==> src/rtl/uart_rx_fifo_pkg.sv <==
// Shared constants for the uart receive buffer: default sizing, io register map
// and the layout of the status register.
`ifndef UART_RX_FIFO_DEPTH
`define UART_RX_FIFO_DEPTH 16
`endif
`ifndef UART_RX_FIFO_THRESH
`define UART_RX_FIFO_THRESH 8
`endif

package uart_rx_fifo_pkg;

  localparam int unsigned UartRxFifoDepth  = `UART_RX_FIFO_DEPTH;
  localparam int unsigned UartRxFifoThresh = `UART_RX_FIFO_THRESH;

  // io addresses of the registers that expose the buffer to the CPU
  localparam logic [7:0] IoAddrRxData   = 8'h20;
  localparam logic [7:0] IoAddrRxStatus = 8'h21;
  localparam logic [7:0] IoAddrRxCount  = 8'h22;

  typedef struct packed {
    logic overflow;
    logic level_hit;
    logic full;
    logic empty;
  } rx_status_t;

endpackage

==> src/rtl/uart_rx_fifo.sv <==
// Receive byte buffer between the uart receiver and io: first-word-fall-through,
// fill count, programmable level flag and sticky overflow.
module uart_rx_fifo
  import uart_rx_fifo_pkg::*;
#(
  parameter int unsigned DEPTH  = UartRxFifoDepth,
  parameter int unsigned THRESH = UartRxFifoThresh
) (
  input  logic                       clk,
  input  logic                       rst_n,
  input  logic [7:0]                 rx_data,
  input  logic                       rx_done,
  input  logic                       pop,
  input  logic                       flush,
  input  logic                       clr_ovf,
  output logic [7:0]                 dout,
  output logic                       empty,
  output logic                       full,
  output logic [$clog2(DEPTH):0]     count,
  output logic                       level_hit,
  output logic                       overflow
);

  localparam int unsigned AW = $clog2(DEPTH);
  localparam logic [AW:0] FullCnt   = (AW+1)'(DEPTH);
  localparam logic [AW:0] ThreshCnt = (AW+1)'(THRESH);

  logic [7:0]    mem_q [DEPTH];
  logic [AW-1:0] wr_ptr_q, wr_ptr_d;
  logic [AW-1:0] rd_ptr_q, rd_ptr_d;
  logic [AW:0]   count_q, count_d;
  logic          overflow_q, overflow_d;
  logic          do_push, do_pop, drop;

  assign empty     = (count_q == '0);
  assign full      = (count_q == FullCnt);
  assign count     = count_q;
  assign level_hit = (count_q >= ThreshCnt);
  assign overflow  = overflow_q;
  assign dout      = empty ? 8'h00 : mem_q[rd_ptr_q];

  // A pop on a full buffer frees the slot the simultaneous push needs.
  assign do_pop  = pop && !empty && !flush;
  assign do_push = rx_done && (!full || do_pop) && !flush;
  assign drop    = rx_done && full && !do_pop && !flush;

  always_comb begin
    wr_ptr_d   = wr_ptr_q;
    rd_ptr_d   = rd_ptr_q;
    count_d    = count_q;
    overflow_d = drop | (overflow_q & ~clr_ovf);
    if (flush) begin
      wr_ptr_d = '0;
      rd_ptr_d = '0;
      count_d  = '0;
    end else begin
      if (do_push) wr_ptr_d = wr_ptr_q + AW'(1);
      if (do_pop)  rd_ptr_d = rd_ptr_q + AW'(1);
      unique case ({do_push, do_pop})
        2'b10:   count_d = count_q + (AW+1)'(1);
        2'b01:   count_d = count_q - (AW+1)'(1);
        default: count_d = count_q;
      endcase
    end
  end

  always_ff @(posedge clk or negedge rst_n) begin
    if (!rst_n) begin
      wr_ptr_q   <= '0;
      rd_ptr_q   <= '0;
      count_q    <= '0;
      overflow_q <= 1'b0;
    end else begin
      wr_ptr_q   <= wr_ptr_d;
      rd_ptr_q   <= rd_ptr_d;
      count_q    <= count_d;
      overflow_q <= overflow_d;
    end
  end

  // Storage needs no reset; dout is masked while empty.
  always_ff @(posedge clk) begin
    if (do_push) mem_q[wr_ptr_q] <= rx_data;
  end

endmodule

==> config.mk <==
export PLATFORM = ihp-sg13g2
export DESIGN_NAME = uart_rx_fifo
export DESIGN_NICKNAME = d
export VERILOG_FILES = /design/src/rtl/uart_rx_fifo_pkg.sv /design/src/rtl/uart_rx_fifo.sv
export SDC_FILE = /design/constraint.sdc
export NUM_CORES = 1
export LEC_CHECK = 0
export ABC_CLOCK_PERIOD_IN_PS = 2530
export BUFFER_PORTS_ARGS = -buffer_cell sg13g2_buf_4
export CORE_ASPECT_RATIO = 0.8
export CORE_MARGIN = 24
export CORE_UTILIZATION = 25
export DETAILED_ROUTE_END_ITERATION = 12
export GPL_TIMING_DRIVEN = 0
export PLACE_DENSITY = 0.38
export SLEW_MARGIN = 20
export SYNTH_ARGS = -nofsm -noshare
export SYNTH_HDL_FRONTEND = slang
export SYNTH_SLANG_ARGS = --single-unit
==> constraint.sdc <==
create_clock -name clk -period 2.53 [get_ports clk]
set_clock_uncertainty 0.2 [all_clocks]
set_input_delay 0.506 -clock clk [delete_from_list [all_inputs] [get_ports clk]]
set_output_delay 0.506 -clock clk [all_outputs]
set_load 0.005 [all_outputs]
==> run_results.csv, run 1 <==
group,metric,value,unit
drt,vias_per_cell,5.81,
floorplanning,ios,31,
synthesis,ys_ff_latch,142,
clocking,cts_buffers,49,
place,port_buffers,19,
synthesis,synthMuxAreaShare,31.1,%
synthesis,netlist_top_cells_count,"dfrbpq_1, mux2_1, mux4_1",
floorplanning,die_x,298,um
sta,fmax,413,MHz
synthesis,syn_area_per_cell,26.6,um2
worst_setup_path,cp-start-kind,"flip-flop",
pwr,leakagePower,2210,nW
synthesis,yosys.area_share.xor_xnor,1.05,%
synthesis,synth_comb_area_leader,"multiplexers",
floorplanning,fp.coreArea,49100,um2
drt,post-route-drc-count,0,
clocking,ctsHtreeMaxLevel,5,
floorplanning,dieArea,73800,um2
final_layout,areaGrowthSynthToFinish,24.0,%
clocking,cts_tree,"done",
final_layout,diodes,0,
sta,setup_slack,0.106,ns
final_layout,drive_gt1_share,16.5,%
synthesis,yosysMostFrequentCell,"dfrbpq_1",
synthesis,synth-seq-area-share,55.8,%
synthesis,synth.top_cell.area_share,55.8,%
global_routing,grtUsageTotal,5.02,%
sta,hold_ws,0.0921,ns
synthesis,synth_compound_area_share,1.06,%
drt,ant_nets,0,
sta,finalHoldViolCount,0,
sta,drv_fanout,1,
outcome,violations,"fanout limit",
global_routing,first_global_vias,4630,
synthesis,synthSimpleGateAreaFrac,5.48,%
floorplanning,rows,52,
global_routing,grt_pass1_wl,39.2,mm
synthesis,yosysUniqueCellTypes,32,
outcome,outcome,"complete, but fails checks",
synthesis,syn_area,12500,um2
worst_setup_path,critPathMaxFanout,8,
global_routing,grt_max_degree,17,
flow_run,maxCapViolCount,0,
worst_setup_path,crit_path_end_kind,"primary output",
synthesis,synthCells,468,
pwr,p_per_area,450,nW/um2
min_path,holdCritPathClass,"reg -> reg",
sta,relSlewSlack,88.3,%
sta,tightest_slew,0.292,ns
drt,drt-total-wl,27.2,mm
sta,slew_violations,0,
drt,drtIter0Drc,117,
drt,drt_pre_antenna_iters,4,
synthesis,synth_area_leaders,"dfrbpq_1, mux2_1, mux4_1, buf_8, buf_1",
sta,fin_crit_sh,95.8,%
worst_setup_path,crit_type,"reg -> out",
clocking,clkTransAtPathRegs,0.03,ns
synthesis,post-synth-top-area-cell,"dfrbpq_1",
drt,num_vias,4050,
sta,period_needed,2.42,ns
place,globalplace.congestion,0.463,
floorplanning,start_util,25.4,%
sta,setup_viol,0,
global_routing,overflow,0,
worst_setup_path,worstPathRequired,1.82,ns
place,pre_cts_ws,-0.134,ns
clocking,clock_path_buffers,3,
place,dp_hpwl,18.8,mm
floorplanning,die_h,248,um
worst_setup_path,cp.arrival,1.72,ns
synthesis,ys.flop_type,"dfrbpq_1",
clocking,clk_latency,0.37,ns
clocking,cts_root_buffer,"buf_8",
synthesis,yosys_warnings,1,
final_layout,final_util,31.5,%
global_routing,antenna_found_initial,0,
final_layout,fin_nets,699,
sta,setup_tns,0,ns
drt,post_drt_wl_per_cell,39.0,um
clocking,cts_num_sinks,142,
floorplanning,tap_cells,0,
pwr,vdd.ir_drop.worst,4.19,mV
-- cell type report --
type                    instances  area, um2
fillers                      3119      33600
tie cells                     128        929
clock buffers                  49       1500
clock inverters                14       76.2
repair buffers                 41        497
flip-flops and latches        142       6960
inverters                       4       21.8
multi-input cells             268       4830
plain buffers                  51        651
-- cells by family (layout without fill, tap and decap cells) --
kind of cell           after synthesis  in the layout
multiplexers                       170            170
buffers and inverters               57            159
other                                1            128
AO/OA/AOI/OAI                       13             13
XOR/XNOR                             9              9
flip-flops                         142            142
AND/OR/NAND/NOR                     76             76
-- worst paths after layout --
kind | from | slack (ns) | cells after the start | end
worst max-delay path | rd_ptr_q[3]$_DFFE_PN0P_ | 0.11 | 8 | dout[5]
worst min-delay path | overflow$_DFF_PN0_ | 0.09 | 2 | overflow$_DFF_PN0_
worst max register to register | count[3]$_DFFE_PN0P_ | 0.90 | 8 | mem_q[9][1]$_DFFE_PP_
worst min register to register | overflow$_DFF_PN0_ | 0.09 | 2 | overflow$_DFF_PN0_
max in group asynchronous | rst_n | 1.69 | 2 | wr_ptr_q[2]$_DFFE_PN0P_
min in group asynchronous | rst_n | 0.34 | 2 | rd_ptr_q[2]$_DFFE_PN0P_
-- per-stage QoR --
step                      cell area (um2)  instances  power (mW)
after detailed placement            13800        635        4.29
after global placement              13700        614        4.26
final                               15500        697        6.97
after global routing                15500        697        7.22
after floorplan                     13400        595        3.97
after CTS                           15400        697        7.03
-- per-layer routing --
metal / GRT usage (%) / vias up / routed length (um)
Metal4: 0 / 0 / 27
Metal5: 0 / - / 0
Metal2: 10.9 / 1868 / 13300
Metal1: - / 2167 / -
Metal3: 9.30 / 15 / 13800
-- flip-flops by register name (all words and copies together), names as in the netlist --
name      cells
rd_ptr_q      4
count         5
wr_ptr_q      4
overflow      1
mem_q       128
-- power breakdown --
| part | internal [mW] | total, mW | switching [mW] |
|---|---|---|---|
| logic | 0.519 | 0.864 | 0.345 |
| registers | 3.30 | 3.38 | 0.0799 |
| clock network | 1.89 | 2.72 | 0.829 |
| total | 5.71 | 6.97 | 1.25 |
-- cells in the final DEF, fill, tap and decap left out, types with 6 or more instances in the layout --
cell type | Yosys | layout
buf_4 | 7 | 33
buf_1 | 28 | 38
and2_1 | 10 | 10
nand2_1 | 14 | 14
inv_1 | 4 | 18
dfrbpq_1 | 142 | 140
mux4_1 | 40 | 40
buf_2 | 5 | 7
mux2_1 | 130 | 130
nand2b_1 | 6 | 6
nor2_1 | 14 | 14
buf_8 | 13 | 47
buf_16 | 0 | 16
xor2_1 | 7 | 7
tiehi | 1 | 128
nor2b_1 | 11 | 11
-- critical path: stages, from the launching register on --
cell      delay [ns]
dfrbpq_1        0.17
buf_2           0.09
buf_4           0.18
buf_2           0.19
buf_8           0.14
mux4_1          0.16
mux4_1          0.21
and2_1          0.11
buf_4           0.09
-- what timing repair did --
item	in CTS	in global routing
setup endpoints to repair	8	6
resized for setup	15	6
hold buffers	0	0
setup buffers	1	0
pin swaps	1	0
Note: power is estimated with default switching activity, not from simulation.
==> inputs of run 2 (changes only) <==
Settings changed: CTS_BUF_LIST from default to sg13g2_buf_8, PLACE_DENSITY 0.38 to 0.52.
==> run_results.csv, run 2 (same netlist as run 1, synthesis figures left out) <==
group,metric,value,unit
outcome,outcome,"complete, but fails checks",
outcome,violations,"fanout limit",
final_layout,fin_nets,700,
clocking,ctsHtreeMaxLevel,5,
final_layout,largest_reg_flops,128,
sta,setup_slack,0.150,ns
floorplanning,fp.coreArea,49100,um2
sta,setup_viol,0,
sta,relSlewSlack,87.2,%
pwr,leakagePower,2220,nW
drt,vias_per_cell,5.61,
drt,wl_metal3,12.7,mm
sta,grt_setup_unrepaired,"no",
final_layout,fill_cells,3153,
global_routing,grtUsageTotal,4.56,%
sta,tightest_slew,0.320,ns
sta,finalHoldViolCount,0,
drt,metal2_length,11.9,mm
global_routing,overflow,0,
final_layout,drive_gt1_share,16.2,%
global_routing,grt_pass1_wl,35.9,mm
flow_run,maxCapViolCount,0,
drt,drt-total-wl,24.6,mm
drt,num_vias,3916,
final_layout,multi_input_area,4830,um2
place,pre_cts_ws,-0.0567,ns
final_layout,final_common_cell,"dfrbpq_1",
clocking,cts_root_buffer,"buf_8",
clocking,clock_path_buffers,3,
floorplanning,ios,31,
sta,setup_tns,0,ns
clocking,clkTransAtPathRegs,0.03,ns
floorplanning,die_h,248,um
worst_setup_path,critPathMaxFanout,8,
floorplanning,tap_cells,0,
place,globalplace.congestion,0.464,
drt,dr_wl_metal4,63,um
final_layout,final_cell_mix,"dfrbpq_1, mux2_1, tiehi, buf_8",
worst_setup_path,crit_path_end_kind,"primary output",
final_layout,areaGrowthSynthToFinish,21.0,%
global_routing,antenna_found_initial,0,
final_layout,seqCellArea,6960,um2
final_layout,fin_area,15100,um2
min_path,holdCritPathClass,"reg -> reg",
pwr,p_per_area,425,nW/um2
worst_setup_path,cp-start-kind,"flip-flop",
place,dp_hpwl,16.6,mm
sta,slew_violations,0,
clocking,cts_tree,"done",
drt,ant_nets,0,
drt,post_drt_wl_per_cell,35.3,um
global_routing,first_global_vias,4477,
worst_setup_path,crit_type,"reg -> out",
sta,period_needed,2.38,ns
sta,fmax,420,MHz
sta,fin_crit_sh,94.1,%
place,dp.cells,635,
place,placed_area,13800,um2
drt,post-route-drc-count,0,
clocking,cts_buffers,49,
drt,drt_pre_antenna_iters,4,
global_routing,grt_max_degree,17,
final_layout,final_cell_count_no_fill,698,
floorplanning,rows,52,
floorplanning,start_util,25.4,%
clocking,hold_buffers,0,
sta,drv_fanout,1,
pwr,vdd.ir_drop.worst,3.84,mV
floorplanning,dieArea,73800,um2
drt,drtIter0Drc,80,
worst_setup_path,worstPathRequired,1.82,ns
pwr,total_power,6.42,mW
final_layout,top_register,"mem_q",
final_layout,diodes,0,
clocking,cts_num_sinks,142,
worst_setup_path,cp.arrival,1.67,ns
place,port_buffers,19,
clocking,clk_latency,0.30,ns
floorplanning,die_x,298,um
run 2: worst paths after layout:
path,from,to,slack (ns),cells past startpoint
min,overflow$_DFF_PN0_,overflow$_DFF_PN0_,0.09,2
max,rd_ptr_q[3]$_DFFE_PN0P_,dout[5],0.15,8
min reg2reg,overflow$_DFF_PN0_,overflow$_DFF_PN0_,0.09,2
min in group asynchronous,rst_n,count[4]$_DFFE_PN0P_,0.42,2
max reg2reg,count[3]$_DFFE_PN0P_,rd_ptr_q[1]$_DFFE_PN0P_,0.86,8
max in group asynchronous,rst_n,count[0]$_DFFE_PN0P_,1.63,2
run 2: repair_timing:
| item | CTS | global route |
|---|---|---|
| setup endpoints to repair | 8 | 6 |
| gates resized for setup | 10 | 4 |
| setup buffers | 0 | 2 |
| pin swaps | 0 | 1 |
run 2: power breakdown:
group | internal (mW) | switching [mW]
registers | 3.30 | 0.0788
clock network | 1.43 | 0.739
logic | 0.518 | 0.345
run 2: stage by stage:
stage / hold slack [ns] / util [%]
floorplan: 0.0744 / -
global route: 0.111 / 30.8
finish: 0.0912 / 30.8
detailed placement: 0.0887 / 28.2
CTS: 0.0975 / 30.7
global placement: 0.0898 / 27.9
run 2: area by class of cell:
type                    instances  share of cell area, %
inverters                       4                  0.144
flip-flops and latches        142                   46.1
tie cells                     128                   6.15
clock inverters                14                  0.505
plain buffers                  51                   4.27
clock buffers                  49                   7.66
repair buffers                 42                   3.17
multi-input cells             268                   32.0
run 2: routing by layer:
layer / vias up / share of wire [%] / track usage, %
Metal1: 2167 / - / -
Metal2: 1745 / 48 / 9.61
Metal3: 4 / 51 / 8.67
Metal4: 0 / 0.26 / 0
Metal5: - / 0 / 0
run 2: critical path, stage by stage, from the launching register on:
cell and delay, ns:
dfrbpq_1 0.18, buf_2 0.09, buf_4 0.17, buf_2 0.18, buf_4 0.19, mux4_1 0.17, mux4_1 0.20, and2_1 0.10
buf_4 0.08
==> inputs of run 3 (changes only) <==
Settings changed: MAX_ROUTING_LAYER from default to Metal4.
==> run_results.csv, run 3 (same netlist as run 1, synthesis figures left out) <==
group,metric,value,unit
floorplanning,start_util,25.4,%
sta,period_needed,2.40,ns
clocking,cts_root_buffer,"buf_8",
place,port_buffers,19,
place,dp_hpwl,16.6,mm
clocking,clk_latency,0.30,ns
floorplanning,die_x,298,um
final_layout,areaGrowthSynthToFinish,21.0,%
final_layout,fin_nets,700,
sta,setup_viol,0,
global_routing,grt_max_degree,17,
worst_setup_path,crit_path_end_kind,"primary output",
outcome,violations,"fanout limit",
worst_setup_path,critPathMaxFanout,8,
sta,setup_slack,0.133,ns
final_layout,largest_reg_flops,128,
pwr,vdd.ir_drop.worst,3.87,mV
floorplanning,tap_cells,0,
place,globalplace.congestion,0.568,
worst_setup_path,crit_type,"reg -> out",
final_layout,final_util,30.8,%
drt,drtIter0Drc,88,
place,placed_area,13800,um2
worst_setup_path,cp.arrival,1.69,ns
min_path,holdCritPathClass,"reg -> reg",
final_layout,top_register,"mem_q",
place,dp.cells,635,
floorplanning,rows,52,
worst_setup_path,worstPathRequired,1.82,ns
global_routing,grt_pass1_wl,36.0,mm
outcome,outcome,"complete, but fails checks",
drt,post_drt_wl_per_cell,35.4,um
floorplanning,die_h,248,um
drt,post-route-drc-count,0,
clocking,ctsHtreeMaxLevel,5,
worst_setup_path,cp-start-kind,"flip-flop",
sta,finalHoldViolCount,0,
drt,ant_nets,0,
clocking,cts_buffers,49,
clocking,cts_num_sinks,142,
global_routing,overflow,0,
final_layout,fin_area,15100,um2
drt,num_vias,3949,
drt,drt-total-wl,24.7,mm
clocking,cts_tree,"done",
final_layout,final_cell_count_no_fill,698,
pwr,p_per_area,426,nW/um2
sta,slew_violations,0,
clocking,clkTransAtPathRegs,0.03,ns
sta,tightest_slew,0.317,ns
drt,vias_per_cell,5.66,
pwr,total_power,6.42,mW
pwr,leakagePower,2220,nW
floorplanning,ios,31,
sta,relSlewSlack,87.4,%
drt,drt_pre_antenna_iters,4,
place,pre_cts_ws,-0.0567,ns
final_layout,diodes,0,
final_layout,multi_input_area,4830,um2
floorplanning,fp.coreArea,49100,um2
clocking,clock_path_buffers,3,
sta,fmax,417,MHz
global_routing,antenna_found_initial,0,
final_layout,fill_cells,3153,
floorplanning,dieArea,73800,um2
final_layout,seqCellArea,6960,um2
final_layout,drive_gt1_share,16.2,%
sta,grt_setup_unrepaired,"no",
global_routing,grtUsageTotal,6.31,%
final_layout,final_common_cell,"dfrbpq_1",
sta,fin_crit_sh,94.7,%
final_layout,final_cell_mix,"dfrbpq_1, mux2_1, tiehi, buf_8",
global_routing,first_global_vias,4510,
flow_run,maxCapViolCount,0,
clocking,hold_buffers,0,
sta,drv_fanout,1,
[run 3: cell counts in the layout (fill, tap and decap cells not counted)]
Identical to the previous run, type by type.
[run 3: metrics by stage]
| stage | hold slack [ns] | TNS, ns |
|---|---|---|
| CTS | 0.0975 | 0 |
| global placement | 0.0898 | 0 |
| finish | 0.0908 | 0 |
| floorplan | 0.0744 | 0 |
| global route | 0.111 | 0 |
| detailed placement | 0.0887 | -0.123 |
[run 3: worst max-delay path, stage by stage (launching register included)]
cell	delay (ns)
dfrbpq_1	0.18
buf_2	0.10
buf_4	0.17
buf_2	0.18
buf_4	0.19
mux4_1	0.18
mux4_1	0.20
and2_1	0.10
buf_4	0.09
[run 3: worst paths after layout]
path / start / endpoint / slack (ns) / cells after the start
hold / removal: overflow$_DFF_PN0_ / overflow$_DFF_PN0_ / 0.09 / 2
max in group asynchronous: rst_n / count[0]$_DFFE_PN0P_ / 1.63 / 2
min in group asynchronous: rst_n / count[4]$_DFFE_PN0P_ / 0.42 / 2
setup reg to reg: count[3]$_DFFE_PN0P_ / rd_ptr_q[1]$_DFFE_PN0P_ / 0.86 / 8
hold reg to reg: overflow$_DFF_PN0_ / overflow$_DFF_PN0_ / 0.09 / 2
setup / recovery: rd_ptr_q[3]$_DFFE_PN0P_ / dout[5] / 0.13 / 8
[run 3: where the power goes]
group	switching [mW]	internal, mW
registers	0.0786	3.30
clock network	0.745	1.43
logic	0.346	0.518
[run 3: layout make-up]
type                    count  share of cell area [%]
inverters                   4                   0.144
clock buffers              49                    7.66
flip-flops and latches    142                    46.1
repair buffers             42                    3.17
clock inverters            14                   0.505
plain buffers              51                    4.27
tie cells                 128                    6.15
multi-input cells         268                    32.0
[run 3: repair_timing]
action,in CTS,in global routing
resized for setup,10,4
setup endpoints to repair,8,6
pin swaps,0,1
setup buffers,0,2
[run 3: layer usage]
layer / GRT usage [%] / routed length (um) / up-vias
Metal5: - / 0 / -
Metal4: 0 / 115 / 0
Metal3: 8.69 / 12700 / 12
Metal2: 9.58 / 11900 / 1771
Metal1: - / - / 2166
